[config.mk]
export PLATFORM = asap7
export DESIGN_NAME = systempll_lock_seq
export DESIGN_NICKNAME = d
export VERILOG_FILES = /design/src/rtl/systempll_lock_seq.sv
export SDC_FILE = /design/constraint.sdc
export NUM_CORES = 1
export LEC_CHECK = 0
export CORE_ASPECT_RATIO = 1.75
export CORE_MARGIN = 1.2
export CORE_UTILIZATION = 28
export CORNER = BC
export CTS_CLUSTER_DIAMETER = 20
export DETAILED_ROUTE_END_ITERATION = 10
export DONT_BUFFER_PORTS = 1
export GPL_ROUTABILITY_DRIVEN = 1
export PLACE_DENSITY = 0.55
export SETUP_SLACK_MARGIN = 50.0
export SKIP_CTS_REPAIR_TIMING = 1
export SLEW_MARGIN = 20
export SYNTH_ARGS = -nofsm -noshare
export SYNTH_HDL_FRONTEND = slang
export SYNTH_SLANG_ARGS = --single-unit
export TNS_END_PERCENT = 1
[constraint.sdc]
# times in ps, capacitances in fF
create_clock -name clk -period 570 [get_ports clk]
set_clock_uncertainty 15 [all_clocks]
set_input_delay 85.5 -clock clk [delete_from_list [all_inputs] [get_ports clk]]
set_output_delay 85.5 -clock clk [all_outputs]
set_load 1 [all_outputs]
[src/rtl/systempll_lock_seq.sv]
// ---------------------------------------------------------------------------
// systempll_lock_seq
//
// Bring-up and lock supervisor for the F-tile system PLL. It synchronizes the
// PLL's asynchronous synthlock flag and qualifies lock over a stable window.
// Once lock is qualified it releases the downstream TX datapath reset, then
// the RX datapath reset. On lock loss it re-sequences from the start. If lock
// never arrives it pulses a PLL reset and retries. The final permitted timeout
// parks the block in a sticky ERROR state that only reset can clear.
//
// Ports
//   clk                     free-running management clock
//   reset                   asynchronous active-high reset
//   synthlock_in            PLL synthlock flag, asynchronous to clk
//   disable_refclk_monitor  to PLL; low only while lock is qualified
//   pll_rst                 PLL reset pulse, active high
//   tx_rst                  downstream TX reset, active high
//   rx_rst                  downstream RX reset, active high
//   pll_ready               lock qualified (REL_TX or RUN)
//   lock_err                sticky error, set in ERROR
//   lock_loss_cnt[7:0]      lock losses from REL_TX/RUN, saturating at 255
//   state_o[2:0]            encoded state (WAIT_LOCK=0 ... ERROR=5)
// ---------------------------------------------------------------------------
module systempll_lock_seq #(
    parameter int SYNC_STAGES      = 2,
    parameter int LOCK_STABLE_CYC  = 1024,
    parameter int LOCK_TIMEOUT_CYC = 1048576,
    parameter int PLL_RST_CYC      = 16,
    parameter int TX_TO_RX_CYC     = 256,
    parameter int MAX_RETRIES      = 3
) (
    input  logic       clk,
    input  logic       reset,
    input  logic       synthlock_in,
    output logic       disable_refclk_monitor,
    output logic       pll_rst,
    output logic       tx_rst,
    output logic       rx_rst,
    output logic       pll_ready,
    output logic       lock_err,
    output logic [7:0] lock_loss_cnt,
    output logic [2:0] state_o
);

    localparam int TW      = 21;
    localparam int TIM_MAX = 2 ** TW;
    localparam int RW      = (MAX_RETRIES < 2) ? 1 : $clog2(MAX_RETRIES + 1);

    // Each window ends on the cycle its timer reaches N-1.
    localparam logic [TW-1:0] STABLE_LAST  = TW'(LOCK_STABLE_CYC - 1);
    localparam logic [TW-1:0] TIMEOUT_LAST = TW'(LOCK_TIMEOUT_CYC - 1);
    localparam logic [TW-1:0] PLLRST_LAST  = TW'(PLL_RST_CYC - 1);
    localparam logic [TW-1:0] TXRX_LAST    = TW'(TX_TO_RX_CYC - 1);
    localparam logic [RW-1:0] RETRY_LIMIT  = RW'(MAX_RETRIES);

    // Catch bad parameterizations at elaboration.
    if (SYNC_STAGES < 2) begin : g_bad_sync
        $error("SYNC_STAGES must be >= 2");
    end
    if (MAX_RETRIES < 1) begin : g_bad_retries
        $error("MAX_RETRIES must be >= 1");
    end
    if (LOCK_STABLE_CYC < 1 || LOCK_STABLE_CYC > TIM_MAX ||
        LOCK_TIMEOUT_CYC < 1 || LOCK_TIMEOUT_CYC > TIM_MAX ||
        PLL_RST_CYC < 1 || PLL_RST_CYC > TIM_MAX ||
        TX_TO_RX_CYC < 1 || TX_TO_RX_CYC > TIM_MAX) begin : g_bad_cyc
        $error("*_CYC parameters must be in 1..2**21");
    end

    typedef enum logic [2:0] {
        S_WAIT_LOCK = 3'd0,
        S_STABLE    = 3'd1,
        S_REL_TX    = 3'd2,
        S_RUN       = 3'd3,
        S_PLL_RST   = 3'd4,
        S_ERROR     = 3'd5
    } state_t;

    // State and datapath flops
    logic [SYNC_STAGES-1:0] sync_q, sync_d;
    state_t                 state_q, state_d;
    logic [TW-1:0]          timer_q, timer_d;
    logic [RW-1:0]          retry_q, retry_d;
    logic [7:0]             loss_q, loss_d;

    // Registered output flops
    logic       dis_mon_q, dis_mon_d;
    logic       pll_rst_q, pll_rst_d;
    logic       tx_rst_q, tx_rst_d;
    logic       rx_rst_q, rx_rst_d;
    logic       ready_q, ready_d;
    logic       err_q, err_d;
    logic [2:0] state_o_q, state_o_d;

    logic          lock_s;
    logic [RW-1:0] retry_inc;
    logic [7:0]    loss_inc;

    assign lock_s = sync_q[SYNC_STAGES-1];

    // NOTE: every signal assigned in always_comb gets a default first, so no
    // path through the case can leave it unassigned and infer a latch.
    always_comb begin
        sync_d    = {sync_q[SYNC_STAGES-2:0], synthlock_in};
        state_d   = state_q;
        timer_d   = timer_q + TW'(1);
        retry_d   = retry_q;
        loss_d    = loss_q;
        retry_inc = retry_q + RW'(1);
        loss_inc  = (loss_q == 8'hFF) ? loss_q : loss_q + 8'd1;

        unique case (state_q)
            S_WAIT_LOCK: begin
                // Lock takes priority over a timeout on the same cycle.
                if (lock_s) begin
                    state_d = S_STABLE;
                    timer_d = '0;
                end else if (timer_q == TIMEOUT_LAST) begin
                    retry_d = retry_inc;
                    timer_d = '0;
                    state_d = (retry_inc == RETRY_LIMIT) ? S_ERROR : S_PLL_RST;
                end
            end
            S_PLL_RST: begin
                // lock_s is ignored while the PLL is being reset.
                if (timer_q == PLLRST_LAST) begin
                    state_d = S_WAIT_LOCK;
                    timer_d = '0;
                end
            end
            S_STABLE: begin
                // A glitch restarts qualification but is not a timeout, so
                // retry is left untouched.
                if (!lock_s) begin
                    state_d = S_WAIT_LOCK;
                    timer_d = '0;
                end else if (timer_q == STABLE_LAST) begin
                    state_d = S_REL_TX;
                    timer_d = '0;
                    retry_d = '0;
                end
            end
            S_REL_TX: begin
                // Lock loss wins over the TX->RX timer expiring.
                if (!lock_s) begin
                    state_d = S_WAIT_LOCK;
                    timer_d = '0;
                    loss_d  = loss_inc;
                end else if (timer_q == TXRX_LAST) begin
                    state_d = S_RUN;
                    timer_d = '0;
                end
            end
            S_RUN: begin
                timer_d = '0;
                if (!lock_s) begin
                    state_d = S_WAIT_LOCK;
                    loss_d  = loss_inc;
                end
            end
            S_ERROR: begin
                timer_d = '0;
            end
            default: begin
                state_d = S_WAIT_LOCK;
                timer_d = '0;
            end
        endcase
    end

    // Output decodes of the current state; registered below so every output
    // moves one cycle after the state changes.
    always_comb begin
        dis_mon_d = !(state_q == S_REL_TX || state_q == S_RUN);
        ready_d   =  (state_q == S_REL_TX || state_q == S_RUN);
        tx_rst_d  = !(state_q == S_REL_TX || state_q == S_RUN);
        rx_rst_d  =  (state_q != S_RUN);
        pll_rst_d =  (state_q == S_PLL_RST);
        err_d     =  (state_q == S_ERROR);
        state_o_d =  state_q;
    end

    // NOTE: sequential state uses non-blocking assignments so all flops sample
    // their inputs from the same edge regardless of statement order.
    always_ff @(posedge clk or posedge reset) begin
        if (reset) begin
            sync_q    <= '0;
            state_q   <= S_WAIT_LOCK;
            timer_q   <= '0;
            retry_q   <= '0;
            loss_q    <= '0;
            dis_mon_q <= 1'b1;
            pll_rst_q <= 1'b0;
            tx_rst_q  <= 1'b1;
            rx_rst_q  <= 1'b1;
            ready_q   <= 1'b0;
            err_q     <= 1'b0;
            state_o_q <= 3'd0;
        end else begin
            sync_q    <= sync_d;
            state_q   <= state_d;
            timer_q   <= timer_d;
            retry_q   <= retry_d;
            loss_q    <= loss_d;
            dis_mon_q <= dis_mon_d;
            pll_rst_q <= pll_rst_d;
            tx_rst_q  <= tx_rst_d;
            rx_rst_q  <= rx_rst_d;
            ready_q   <= ready_d;
            err_q     <= err_d;
            state_o_q <= state_o_d;
        end
    end

    assign disable_refclk_monitor = dis_mon_q;
    assign pll_rst                = pll_rst_q;
    assign tx_rst                 = tx_rst_q;
    assign rx_rst                 = rx_rst_q;
    assign pll_ready              = ready_q;
    assign lock_err               = err_q;
    assign lock_loss_cnt          = loss_q;
    assign state_o                = state_o_q;

endmodule

# ---- After elaboration in Yosys (flattened, before gate mapping)
# Index checks and enable logic that the tools add are counted.
dict set report word_totals {
  regBits 44
  in_bits 3
  output_inout_bits 17
  word_cells 69
}
dict set report op_classes {
  add_sub_neg 3
  n_eq_ne 21
  mux 23
  n_bitwise 3
  reduce_logical 8
}
# operator n
set op_table {}
lappend op_table {{two-way mux 21 bit} 7}
lappend op_table {{one-hot mux 21 bit (4 select lines)} 1}
lappend op_table {{two-way mux 3 bit} 8}
lappend op_table {{adder 21 x 1 -> 21 bit (second input constant)} 1}
lappend op_table {{== test 21 x 10 -> 1 bit (second input constant)} 1}
lappend op_table {{== test 21 x 20 -> 1 bit (second input constant)} 1}
lappend op_table {{== test 21 x 4 -> 1 bit (second input constant)} 1}
lappend op_table {{== test 21 x 8 -> 1 bit (second input constant)} 1}
lappend op_table {{one-hot mux 3 bit (6 select lines)} 1}
lappend op_table {{inequality test 2 bit (second input constant)} 5}
lappend op_table {{inequality test 3 bit (second input constant)} 3}
lappend op_table {{adder 8 x 1 -> 8 bit (second input constant)} 1}
lappend op_table {{== test 8 bit (second input constant)} 1}
lappend op_table {{two-way mux 2 bit} 4}
lappend op_table {{== test 3 x 2 -> 1 bit (second input constant)} 2}
lappend op_table {{== test 3 bit (second input constant)} 2}
lappend op_table {{AND reduction 6 bit} 1}
lappend op_table {{AND reduction 5 bit} 1}
lappend op_table {{one-hot mux 2 bit (2 select lines)} 1}
lappend op_table {{== test 3 x 1 -> 1 bit (second input constant)} 1}
lappend op_table {{zero test 3 bit} 1}
lappend op_table {{inequality test 3 x 2 -> 1 bit (second input constant)} 1}
lappend op_table {{inverter 1 bit} 3}
lappend op_table {{AND reduction 3 bit} 1}
lappend op_table {{8 further kinds} 8}

# ---- Depth between registers and ports, before layout
# Gate-level depths: netlist of the first run.
dict set report depth {
  depth_word 6
  depth_mapped 9
  mapped_depth_nobuf 6
}

# ---- Worst setup path before layout of the first run
# No wires, ideal clock.
dict set report synth_path {
  kind {reg-to-reg}
  start {reg timer_q[0]}
  end {reg retry_q[1]}
  setup_time_ps 14.6
  arrival_ps 210.8
  required_time_ps 540.4
  path_slack_ps 329.6
  stages_incl_launch_ff 9
  path_buffers 2
  period_less_slack_ps 240.4
  cell_sequence {DFFASRHQNx1 OR4x1 BUFx6f OR3x1 BUFx6f NOR3x2 AO32x1 AND4x1 AO21x2}
}
dict set report synth_via {
  elab_chain_cells 3
  elab_cells_between_ends 5
  cone_classes {eq/ne: 4; reduce/logical: 1}
}
# element line_no
set synth_rtl {}
lappend synth_rtl {{start: declaration} 82} ;# logic [TW-1:0] timer_q, timer_d;
lappend synth_rtl {{start signal: assignment} 202} ;# timer_q <= timer_d;
lappend synth_rtl {{== test 21 x 10 -> 1 bit / == test 21 x 20 -> 1 bit (equally long branches)} {137, 118}}
lappend synth_rtl {{inequality test 2 bit (no source line)} -}
lappend synth_rtl {{AND reduction 5 bit (no source line) (*)} -}
lappend synth_rtl {{end signal: assignment} 203} ;# retry_q <= retry_d;
lappend synth_rtl {{end: declaration} 83} ;# logic [RW-1:0] retry_q, retry_d;
# Mark *: on every way between the ends. The rest lies on a longest branch, timed or not.
# A chain may end at the register's enable or synchronous reset.

# ---- Worst setup path in the final report of the first run
dict set report layout_path {
  start {reg timer_q[0]}
  end {reg timer_q[15]}
}
dict set report layout_via {
  elab_chain_cells 4
  elab_cells_between_ends 13
  cone_classes {add/sub: 1; eq/ne: 4; mux: 8}
}
# element line_no
set layout_rtl {}
lappend layout_rtl {{adder 21 x 1 -> 21 bit (tied with other cells)} 106} ;# timer_d = timer_q + TW'(1);
lappend layout_rtl {{two-way mux 21 bit, on equally long branches} {149, 118, 137}}
lappend layout_rtl {{two-way mux 21 bit, on equally long branches} {145, 115, 134}}
lappend layout_rtl {{one-hot mux 21 bit (4 select lines) (*)} 112} ;# unique case (state_q)
lappend layout_rtl {{named net timer_d[15]} 82}
# The timed path passes the listed nets; every way through them passes the cells marked *.

==> summary.txt, run 1 <==
Routed Antenna Nets: 0
HPWL after DPL: 381 um
max_slew headroom: 69.2%
startpoint types: register
pwr dens: 8540 mW/mm^2
Routed WL: 519 um
commonest cells after routing, fill and taps aside: 44 x DFFASRHQNx1, 44 x TIEHIx1, 32 x INVx1
# nets final: 256
initial DRC count: 37
placer congestion estimate: 0.539
largest family of logic cells by synthesized area: simple AND/OR/NAND/NOR gates
status: finished, final reports clean
Reg clk slew, reported paths: 18 ps
CTS tree: built
post-synthesis sequential area ratio: 51.5%
Compound-Gate Fraction of Synth Area: 8.42%
vias per std cell: 5.33
clk root buf: BUFx4
GRT Residual Overflow: 0
Max stage delay on crit path: 55 ps
via count: 1904
Hold Path Class: input port to register
Synth Area per Inst: 0.153 sq um
P&R area growth vs syn: 14.0%
largest net degree at the start of global routing: 45
Cell variety after synth: 39
final slew viol count: 0
Worst Path Arrival: 312 ps
VDD IR max: 0.00151 V
Diodes inserted: 0
MaxCap Viol Count: 0
initial core utilization: 28.7%
RSZ-0062 raised after global routing: false
Port Buffers: 0
number of global-route vias before repair: 1885
maximum root-to-sink buffer count: 2
leak pwr: 0.0155 uW
Fmax achieved: 3.47 GHz
die width: 10.5 um
fraction of layout cells with a size suffix above 1: 21.3%
CTS buffer count: 5
synthesized area: 32.4 sq um
Fill cells: 583
yosys warns: 1
Adder-Cell Fraction of Synth Area: 0%
Core ar.: 113 sq um
Die Y: 16.6 um
Tmin final: 288 ps
Multi-input gate area: 13.0 sq um
Simple-Gate Fraction of Synth Area: 26.7%
Ports: 20
worst-margin pin slew: 98.5 ps
Fin Setup TNS: 0 ps
H-tree level count: 2
Worst setup EP type: register
drt first pass iters: 3
clock latency on the worst-skew pair: 42 ps
# DRC: 0
final setup violation count: 0
Final Cycle Share: 50.6%
total die area: 175 sq um
worst hold margin: 14.2 ps
clock sinks: 44
Synth Register Bits: 44
Slowest cell on crit path: DFFASRHQNx1
register area: 16.7 sq um
worst-path maximum fanout: 22
global-route wire length before repair: 869 um
Final Hold Fails: 0
average wire per standard cell: 1.45 um
row count: 52
cell count after synthesis: 212
critical path cell sequence: OR4x1 -> OR3x1 -> NOR3x2 -> AO21x2 -> NAND2x2 -> OA211x2
XOR/XNOR Fraction of Synth Area: 5.04%
gr usage total: 3.82%
worst setup path category: register to register
worst endpoint required time: 594 ps
## critical path, delay by kind of cell (launching register included)
family / cells / cell delay (ps)
compound gates: 2 / 64
flops: 1 / 55
simple gates: 4 / 145
## registers in the layout, summed over array words and instances (netlist names)
register       cells
timer_q           21
lock_loss_cnt      8
state_o            3
state_o_d          3
retry_q            2
sync_q             2
lock_err           1
pll_ready          1
pll_rst            1
rx_rst             1
tx_rst             1
## final cells by class
cell class	count	area share, %
Sequential cell	44	45.2
Multi-Input combinational cell	123	35.2
Tap cell	104	8.21
Tie cell	44	5.21
Inverter	34	4.15
Clock buffer	5	1.38
Clock inverter	2	0.395
Timing Repair Buffer	1	0.237
## per-stage QoR
step	utilization, %	power [uW]	worst slack, ps	cell area (sq um)	std cells
after global routing	32.7	329	274	36.9	357
after floorplan	-	266	330	34.3	255
after global placement	32.1	258	290	36.3	350
after CTS	32.7	319	284	36.9	357
after detailed placement	32.1	259	286	36.3	350
final	32.7	315	282	36.9	357
## report_power, final
part           internal, uW  total [uW]  switching (uW)
logic                  46.1         111            65.3
clock network          23.0        60.8            37.8
registers               116         143            27.3
## cells in the mapped netlist
| cell | number | area share (%) |
|---|---|---|
| OR3x4 | 1 | 0.41 |
| INVx2 | 1 | 0.18 |
| DFFASRHQNx1 | 44 | 51 |
| OR4x1 | 8 | 2.5 |
| OAI21x1 | 5 | 1.8 |
| NAND3x1 | 1 | 0.50 |
| AND2x4 | 2 | 0.90 |
| AND4x2 | 1 | 0.36 |
| NAND2x1 | 14 | 3.8 |
| AO32x1 | 1 | 0.36 |
| AO21x1 | 6 | 1.6 |
| NOR2x1 | 5 | 1.4 |
| BUFx6f | 5 | 2.3 |
| AOI211x1 | 1 | 0.54 |
| TIEHIx1 | 1 | 0.14 |
| INVx3 | 1 | 0.23 |
| OR2x2 | 6 | 1.6 |
| AND3x1 | 15 | 4.1 |
| INVx1 | 32 | 4.3 |
| XNOR2x2 | 5 | 2.5 |
| OR3x1 | 10 | 2.7 |
| AOI21x1 | 3 | 1.1 |
| XOR2x2 | 3 | 1.5 |
| AND4x1 | 5 | 1.6 |
| BUFx2 | 2 | 0.45 |
| AO21x2 | 2 | 0.63 |
| AND5x1 | 2 | 0.72 |
| OA21x2 | 3 | 0.95 |
| NAND2x2 | 1 | 0.45 |
| NOR3x2 | 1 | 0.90 |
| OR4x2 | 3 | 1.1 |
| OA211x2 | 4 | 1.4 |
| OR3x2 | 1 | 0.32 |
| XNOR2x1 | 2 | 1.1 |
| AND3x2 | 1 | 0.32 |
| OR2x4 | 1 | 0.36 |
| AND2x2 | 9 | 2.4 |
| OR5x1 | 1 | 0.36 |
| BUFx3 | 3 | 0.81 |
## final timing paths
| kind | startpoint | endpoint | slack (ps) | cells after the start |
|---|---|---|---|---|
| hold / removal | synthlock_in | sync_q[0]$_DFF_PP0_ | 14 | 0 |
| setup reg to reg | timer_q[0]$_DFF_PP0_ | timer_q[15]$_DFF_PP0_ | 282 | 6 |
| setup / recovery | timer_q[0]$_DFF_PP0_ | timer_q[15]$_DFF_PP0_ | 282 | 6 |
| max in group asynchronous | reset | rx_rst$_DFF_PP1_ | 454 | 2 |
| min in group asynchronous | reset | state_o_d[2]$_DFFE_PP0P_ | 44 | 2 |
| hold reg to reg | sync_q[0]$_DFF_PP0_ | sync_q[1]$_DFF_PP0_ | 14 | 1 |
## cells by family (layout without fill, tap and decap cells)
kind of cell    after synthesis  count (layout)
compound gates               25              25
xor+xnor                     10              10
buf+inv                      44              42
flops                        44              44
other cells                   1              44
simple gates                 88              88
## per-layer routing
metal | vias up | track usage, % | routed length, um
M1 | 727 | - | -
M2 | 1088 | 6.64 | 171
M3 | 70 | 9.04 | 306
M4 | 19 | 0.786 | 19
M5 | 0 | 1.77 | 21
M6 | 0 | 0 | 0
M7 | - | 0 | 0
(Power assumes the default switching activity.)
==> run 2: changes to the inputs <==
--- a/config.mk
+++ b/config.mk
@@ -5,6 +5,7 @@
 export SDC_FILE = /design/constraint.sdc
 export NUM_CORES = 1
 export LEC_CHECK = 0
+export ABC_AREA = 1
 export CORE_ASPECT_RATIO = 1.75
 export CORE_MARGIN = 1.2
 export CORE_UTILIZATION = 28
==> constraint.sdc (replaced) <==
# times in ps, capacitances in fF
create_clock -name clk -period 270 [get_ports clk]
set_clock_uncertainty 15 [all_clocks]
set_input_delay 40.5 -clock clk [delete_from_list [all_inputs] [get_ports clk]]
set_output_delay 40.5 -clock clk [all_outputs]
set_load 1 [all_outputs]
==> summary.txt, run 2 <==
Synth Area per Inst: 0.144 sq um (-5.8%)
worst setup path category: register to register
cell area after placement: 43.1 sq um (+19%)
# DRC: 0 (unchanged)
leading area contributor after synthesis: DFFASRHQNx1
final setup violation count: 0 (unchanged)
placer congestion estimate: 0.564 (+4.6%)
Fin Setup TNS: 0 ps (unchanged)
fraction of layout cells with a size suffix above 1: 29.3% (+7.9 points)
Yosys top cell area share: 43.5% (-7.9 points)
P&R area growth vs syn: 23.8%
gr usage total: 4.08% (+0.27 points)
Fill cells: 639 (+9.6%)
largest net degree at the start of global routing: 28 (-38%)
Ports: 20 (unchanged)
MaxCap Viol Count: 0 (unchanged)
post-layout util: 35.9% (+3.2 points)
Clock power frac: 16.8% (-2.5 points)
synthesized area: 38.3 sq um (+18%)
Int Power: 536 uW (+190%)
Final Cycle Share: 87.8% (+37 points)
post-synthesis sequential area ratio: 43.5% (-7.9 points)
maximum root-to-sink buffer count: 2 (unchanged)
Diodes inserted: 0 (unchanged)
Synth Flop Type: DFFASRHQNx1
register area: 16.7 sq um (unchanged)
most common cell in the netlist: DFFASRHQNx1
drt first pass iters: 2 (-1)
global-route wire length before repair: 1.05 mm (+21%)
Final Cell Area: 47.4 sq um (+28%)
clk root buf: BUFx4
Reg clk slew, reported paths: 20 ps (+2 ps)
max reg flops: 21 (unchanged)
row count: 56 (+7.7%)
startpoint types: register
Simple-Gate Fraction of Synth Area: 33.3% (+6.6 points)
leak pwr: 0.0238 uW (+53%)
VDD IR max: 0.00344 V (+130%)
GRT Residual Overflow: 0 (unchanged)
worst endpoint required time: 285 ps (-308 ps)
Seq pwr share: 33.5% (-12 points)
Adder-Cell Fraction of Synth Area: 0% (unchanged)
Net Sw Frac: 43.0% (+1.6 points)
Post-synth top cells: 44 x DFFASRHQNx1, 42 x INVx1, 31 x NOR2x1
Sw Pwr: 404 uW (+210%)
H-tree level count: 2 (unchanged)
total die area: 201 sq um (+15%)
CTS buffer count: 5 (unchanged)
pwr dens: 19800 mW/mm^2 (+130%)
Routed Antenna Nets: 0 (unchanged)
cell count after synthesis: 266 (+25%)
max_slew headroom: 62.2% (-7.0 points)
final slew viol count: 0 (unchanged)
largest family of logic cells by synthesized area: simple AND/OR/NAND/NOR gates
yosys warns: 1 (unchanged)
worst-margin pin slew: 121 ps (+22.4 ps)
RSZ-0062 raised after global routing: true
initial DRC count: 35 (-5.4%)
Port Buffers: 0 (unchanged)
most flop-heavy register: timer_q
die width: 11.2 um (+6.7%)
Fmax achieved: 4.22 GHz (+22%)
average wire per standard cell: 1.41 um (-3.2%)
Final Hold Fails: 0 (unchanged)
Compound-Gate Fraction of Synth Area: 10.3% (+1.9 points)
combinational share of power: 49.7% (+14 points)
Synth Register Bits: 44 (unchanged)
HPWL after DPL: 491 um (+29%)
commonest cells after routing, fill and taps aside: 44 x DFFASRHQNx1, 44 x TIEHIx1, 41 x INVx1
Multi-input gate area: 18.9 sq um (+46%)
Core ar.: 132 sq um (+17%)
number of global-route vias before repair: 2179 (+16%)
worst hold margin: 4.36 ps (-9.86 ps)
final cell count without fillers: 464 (+30%)
status: finished, final reports clean
CTS tree: built
Die Y: 17.9 um (+7.5%)
worst-path maximum fanout: 8 (-64%)
Worst setup EP type: register
Routed WL: 653 um (+26%)
clock latency on the worst-skew pair: 44 ps (about the same)
Async SR Flop Fraction: 100% (unchanged)
placed cell count: 418 (+19%)
Cell variety after synth: 28 (-28%)
clock sinks: 44 (unchanged)
# nets final: 354 (+38%)
Tmin final: 237 ps (-51.4 ps)
vias per std cell: 4.99 (-6.5%)
initial core utilization: 29.0% (+0.28 points)
top cells by area, synth: DFFASRHQNx1 44%, NOR2x1 7.1%, NAND2x1 6.9%
Worst Path Arrival: 252 ps (-60 ps)
via count: 2315 (+22%)
XOR/XNOR Fraction of Synth Area: 5.44% (+0.40 points)
Hold Path Class: input port to asynchronous set/reset pin
## run 2: path summary, 6_finish.rpt
check,start,slack (ps),endpoint,depth (start not counted)
hold / removal,reset,4,lock_err$_DFF_PP0_,2
min in group clk,synthlock_in,15,sync_q[0]$_DFF_PP0_,4
setup / recovery,timer_q[0]$_DFF_PP0_,33,timer_q[15]$_DFF_PP0_,9
max in group asynchronous,reset,170,timer_q[5]$_DFF_PP0_,3
hold reg to reg,sync_q[0]$_DFF_PP0_,17,sync_q[1]$_DFF_PP0_,1
setup reg to reg,timer_q[0]$_DFF_PP0_,33,timer_q[15]$_DFF_PP0_,9
## run 2: cell families (layout without fill, tap and decap cells)
group / after synthesis / count (layout)
buf+inv: 53 / 95
other cells: 1 / 44
flops: 44 / 44
simple gates: 119 / 120
xor+xnor: 13 / 13
compound gates: 36 / 36
## run 2: metrics by stage
stage	setup slack [ps]	power, uW
global placement	19.9	724
detailed placement	19.1	727
global route	26.3	980
floorplan	38.0	700
CTS	14.3	884
finish	33.1	940
## run 2: power groups by stage
stage          sequential, uW  clock (uW)  combinational, uW
3_3_place_gp              323           0                401
3_5_place_dp              323           0                403
2_1_floorplan             311           0                390
5_1_grt                   320         169                490
6_report                  315         158                467
4_1_cts                   317         162                405
## run 2: layout make-up
type | count | area share [%]
multi-input combinational | 169 | 39.9
sequential | 44 | 35.2
timing repair buffer | 40 | 7.53
tap | 112 | 6.89
inverter | 47 | 4.58
tie | 44 | 4.06
clock buffer | 7 | 1.72
clock inverter | 1 | 0.154
## run 2: critical path: stages, from the launching register on
cell and delay, ps:
DFFASRHQNx1 54, NOR2x2 14, NAND2x2 21, NOR2x2 19
BUFx3 17, AOI21x1 13, AOI21x1 14, NAND2x2 15
BUFx4f 19, AND3x2 21
## run 2: per-layer routing
layer | up-vias | wire length, um | GRT usage, %
M7 | - | 0 | 0
M6 | 0 | 0 | 0
M5 | 0 | 25 | 1.92
M4 | 15 | 35 | 0.911
M3 | 89 | 395 | 9.72
M2 | 1267 | 196 | 7.01
M1 | 944 | - | -
==> run 3: changes to the inputs <==
--- a/config.mk
+++ b/config.mk
@@ -10,6 +10,7 @@
 export CORE_MARGIN = 1.2
 export CORE_UTILIZATION = 28
 export CORNER = BC
+export CTS_BUF_LIST = BUFx4_ASAP7_75t_R
 export CTS_CLUSTER_DIAMETER = 20
 export DETAILED_ROUTE_END_ITERATION = 10
 export DONT_BUFFER_PORTS = 1
@@ -17,7 +18,7 @@
 export PLACE_DENSITY = 0.55
 export SETUP_SLACK_MARGIN = 50.0
 export SKIP_CTS_REPAIR_TIMING = 1
-export SLEW_MARGIN = 20
+export SLEW_MARGIN = 0
 export SYNTH_ARGS = -nofsm -noshare
 export SYNTH_HDL_FRONTEND = slang
 export SYNTH_SLANG_ARGS = --single-unit
==> summary.txt, run 3 (synthesis gave the netlist of run 2 again) <==
crit path buf inv count: 1 (-1)
global-route wire length before repair: 1.05 mm (about the same)
Max stage delay on crit path: 55 ps (about the same)
P&R area growth vs syn: 23.0%
pwr dens: 19500 mW/mm^2 (-1.5%)
final slew viol count: 0 (unchanged)
final cell count without fillers: 462 (-0.43%)
initial core utilization: 29.0% (unchanged)
M4 wire len: 34 um (-2.9%)
Diodes inserted: 0 (unchanged)
Routed WL: 647 um (-0.92%)
Seq pwr share: 34.2% (+0.7 points)
HPWL after DPL: 491 um (unchanged)
largest net degree at the start of global routing: 28 (unchanged)
critical path cell sequence: NAND2x1 -> NOR2x1 -> NAND2x1 -> NOR2x1 -> AOI21x1 -> AOI21x1 -> NAND2x2 -> BUFx6f -> NOR3x1 -> NOR2x2
CTS tree: built
RSZ-0062 raised after global routing: true
row count: 56 (unchanged)
clock latency on the worst-skew pair: 44 ps (about the same)
VDD IR max: 0.00355 V (+3.1%)
max_slew headroom: 62.1% (-0.15 points)
placed cell count: 418 (unchanged)
clock sinks: 44 (unchanged)
startpoint types: register
M2 WL: 201 um (+2.6%)
clk root buf: BUFx4
worst endpoint required time: 284 ps (about the same)
Core ar.: 132 sq um (unchanged)
Worst Path Arrival: 251 ps (about the same)
total die area: 201 sq um (unchanged)
Worst setup EP type: register
GRT Residual Overflow: 0 (unchanged)
Reg clk slew, reported paths: 20 ps (about the same)
most flop-heavy register: timer_q
max reg flops: 21 (unchanged)
Fin Setup TNS: 0 ps (unchanged)
Routed Antenna Nets: 0 (unchanged)
cell family with most CP delay: simple AND/OR/NAND/NOR gates
worst hold margin: 3.57 ps (-0.795 ps)
commonest cells after routing, fill and taps aside: 44 x DFFASRHQNx1, 44 x TIEHIx1, 41 x INVx1
# DRC: 0 (unchanged)
Final Cycle Share: 87.8% (about the same)
Fmax achieved: 4.22 GHz (about the same)
Tmin final: 237 ps (+0.183 ps)
leak pwr: 0.0234 uW (-1.5%)
Net Sw Frac: 43.9% (+0.92 points)
final setup violation count: 0 (unchanged)
combinational share of power: 50.8% (+1.1 points)
die width: 11.2 um (unchanged)
MaxCap Viol Count: 0 (unchanged)
Hold Path Class: input port to register
wire length on M3: 393 um (-0.51%)
worst setup path category: register to register
Int Power: 516 uW (-3.7%)
placer congestion estimate: 0.564 (unchanged)
Reg2Reg Setup Slack: 33 ps (about the same)
worst-path maximum fanout: 7 (-1)
Ports: 20 (unchanged)
CTS buffer count: 5 (unchanged)
# nets final: 352 (-0.56%)
maximum root-to-sink buffer count: 2 (unchanged)
worst-margin pin slew: 121 ps (+0.480 ps)
Fill cells: 638 (-0.16%)
Sw Pwr: 404 uW (about the same)
Slowest cell on crit path: DFFASRHQNx1
average wire per standard cell: 1.40 um (-0.49%)
via count: 2273 (-1.8%)
H-tree level count: 2 (unchanged)
initial DRC count: 33 (-5.7%)
Die Y: 17.9 um (unchanged)
status: finished, final reports clean
number of global-route vias before repair: 2151 (-1.3%)
fraction of layout cells with a size suffix above 1: 28.9% (-0.40 points)
gr usage total: 4.08% (unchanged)
Final Hold Fails: 0 (unchanged)
drt first pass iters: 2 (unchanged)
Clock power frac: 15.0% (-1.8 points)
vias per std cell: 4.92 (-1.4%)
Port Buffers: 0 (unchanged)
run 3: changes by cell type in the layout (fill, tap and decap cells not counted):
cell / change
BUFx12: -1
BUFx4: +1
INVx2: +1
BUFx3: -1
BUFx2: -2
run 3: cell type report:
cell class | count | area (sq um) | share of cell area, %
Timing Repair Buffer | 38 | 3.41 | 7.24
Multi-Input combinational cell | 169 | 18.9 | 40.2
Tap cell | 112 | 3.27 | 6.93
Clock buffer | 6 | 0.612 | 1.30
Sequential cell | 44 | 16.7 | 35.4
Tie cell | 44 | 1.92 | 4.08
Clock inverter | 2 | 0.131 | 0.278
Inverter | 47 | 2.17 | 4.61
run 3: metrics by stage:
step / total power [uW] / utilization (%) / area, sq um / setup slack (ps)
floorplan: 700 / - / 40.2 / 38.0
global placement: 724 / 32.6 / 43.1 / 19.9
detailed placement: 727 / 32.6 / 43.1 / 19.1
CTS: 864 / 33.2 / 43.9 / 14.3
global route: 960 / 35.6 / 47.1 / 26.7
finish: 920 / 35.6 / 47.1 / 32.9
run 3: path summary, 6_finish.rpt:
kind / to / startpoint / depth (start not counted)
min: sync_q[0]$_DFF_PP0_ / synthlock_in / 3
max: state_o_d[2]$_DFFE_PP0P_ / timer_q[10]$_DFF_PP0_ / 10
min in group asynchronous: lock_err$_DFF_PP0_ / reset / 2
min reg2reg: sync_q[1]$_DFF_PP0_ / sync_q[0]$_DFF_PP0_ / 1
max reg2reg: state_o_d[2]$_DFFE_PP0P_ / timer_q[10]$_DFF_PP0_ / 10
max in group asynchronous: timer_q[5]$_DFF_PP0_ / reset / 3
run 3: power by group through the flow:
stage | logic, uW | clock network (uW) | registers (uW)
finish | 467 | 138 | 315
global route | 490 | 150 | 320
CTS | 405 | 142 | 317
detailed placement | 403 | 0 | 323
global placement | 401 | 0 | 323
floorplan | 390 | 0 | 311
run 3: routing by layer:
layer,up-vias,part of all wire [%],track usage [%]
M7,-,0,0
M6,0,0,0
M5,0,2.8,1.64
M4,8,5.3,0.891
M3,80,61,9.84
M2,1245,31,7.14
M1,940,-,-
run 3: worst reg2reg max path, stage by stage (launching register included):
cell and delay [ps]:
DFFASRHQNx1 55, NAND2x1 26, NOR2x1 15, NAND2x1 11, NOR2x1 13, AOI21x1 17
AOI21x1 13, NAND2x2 18, BUFx6f 19, NOR3x1 13, NOR2x2 9
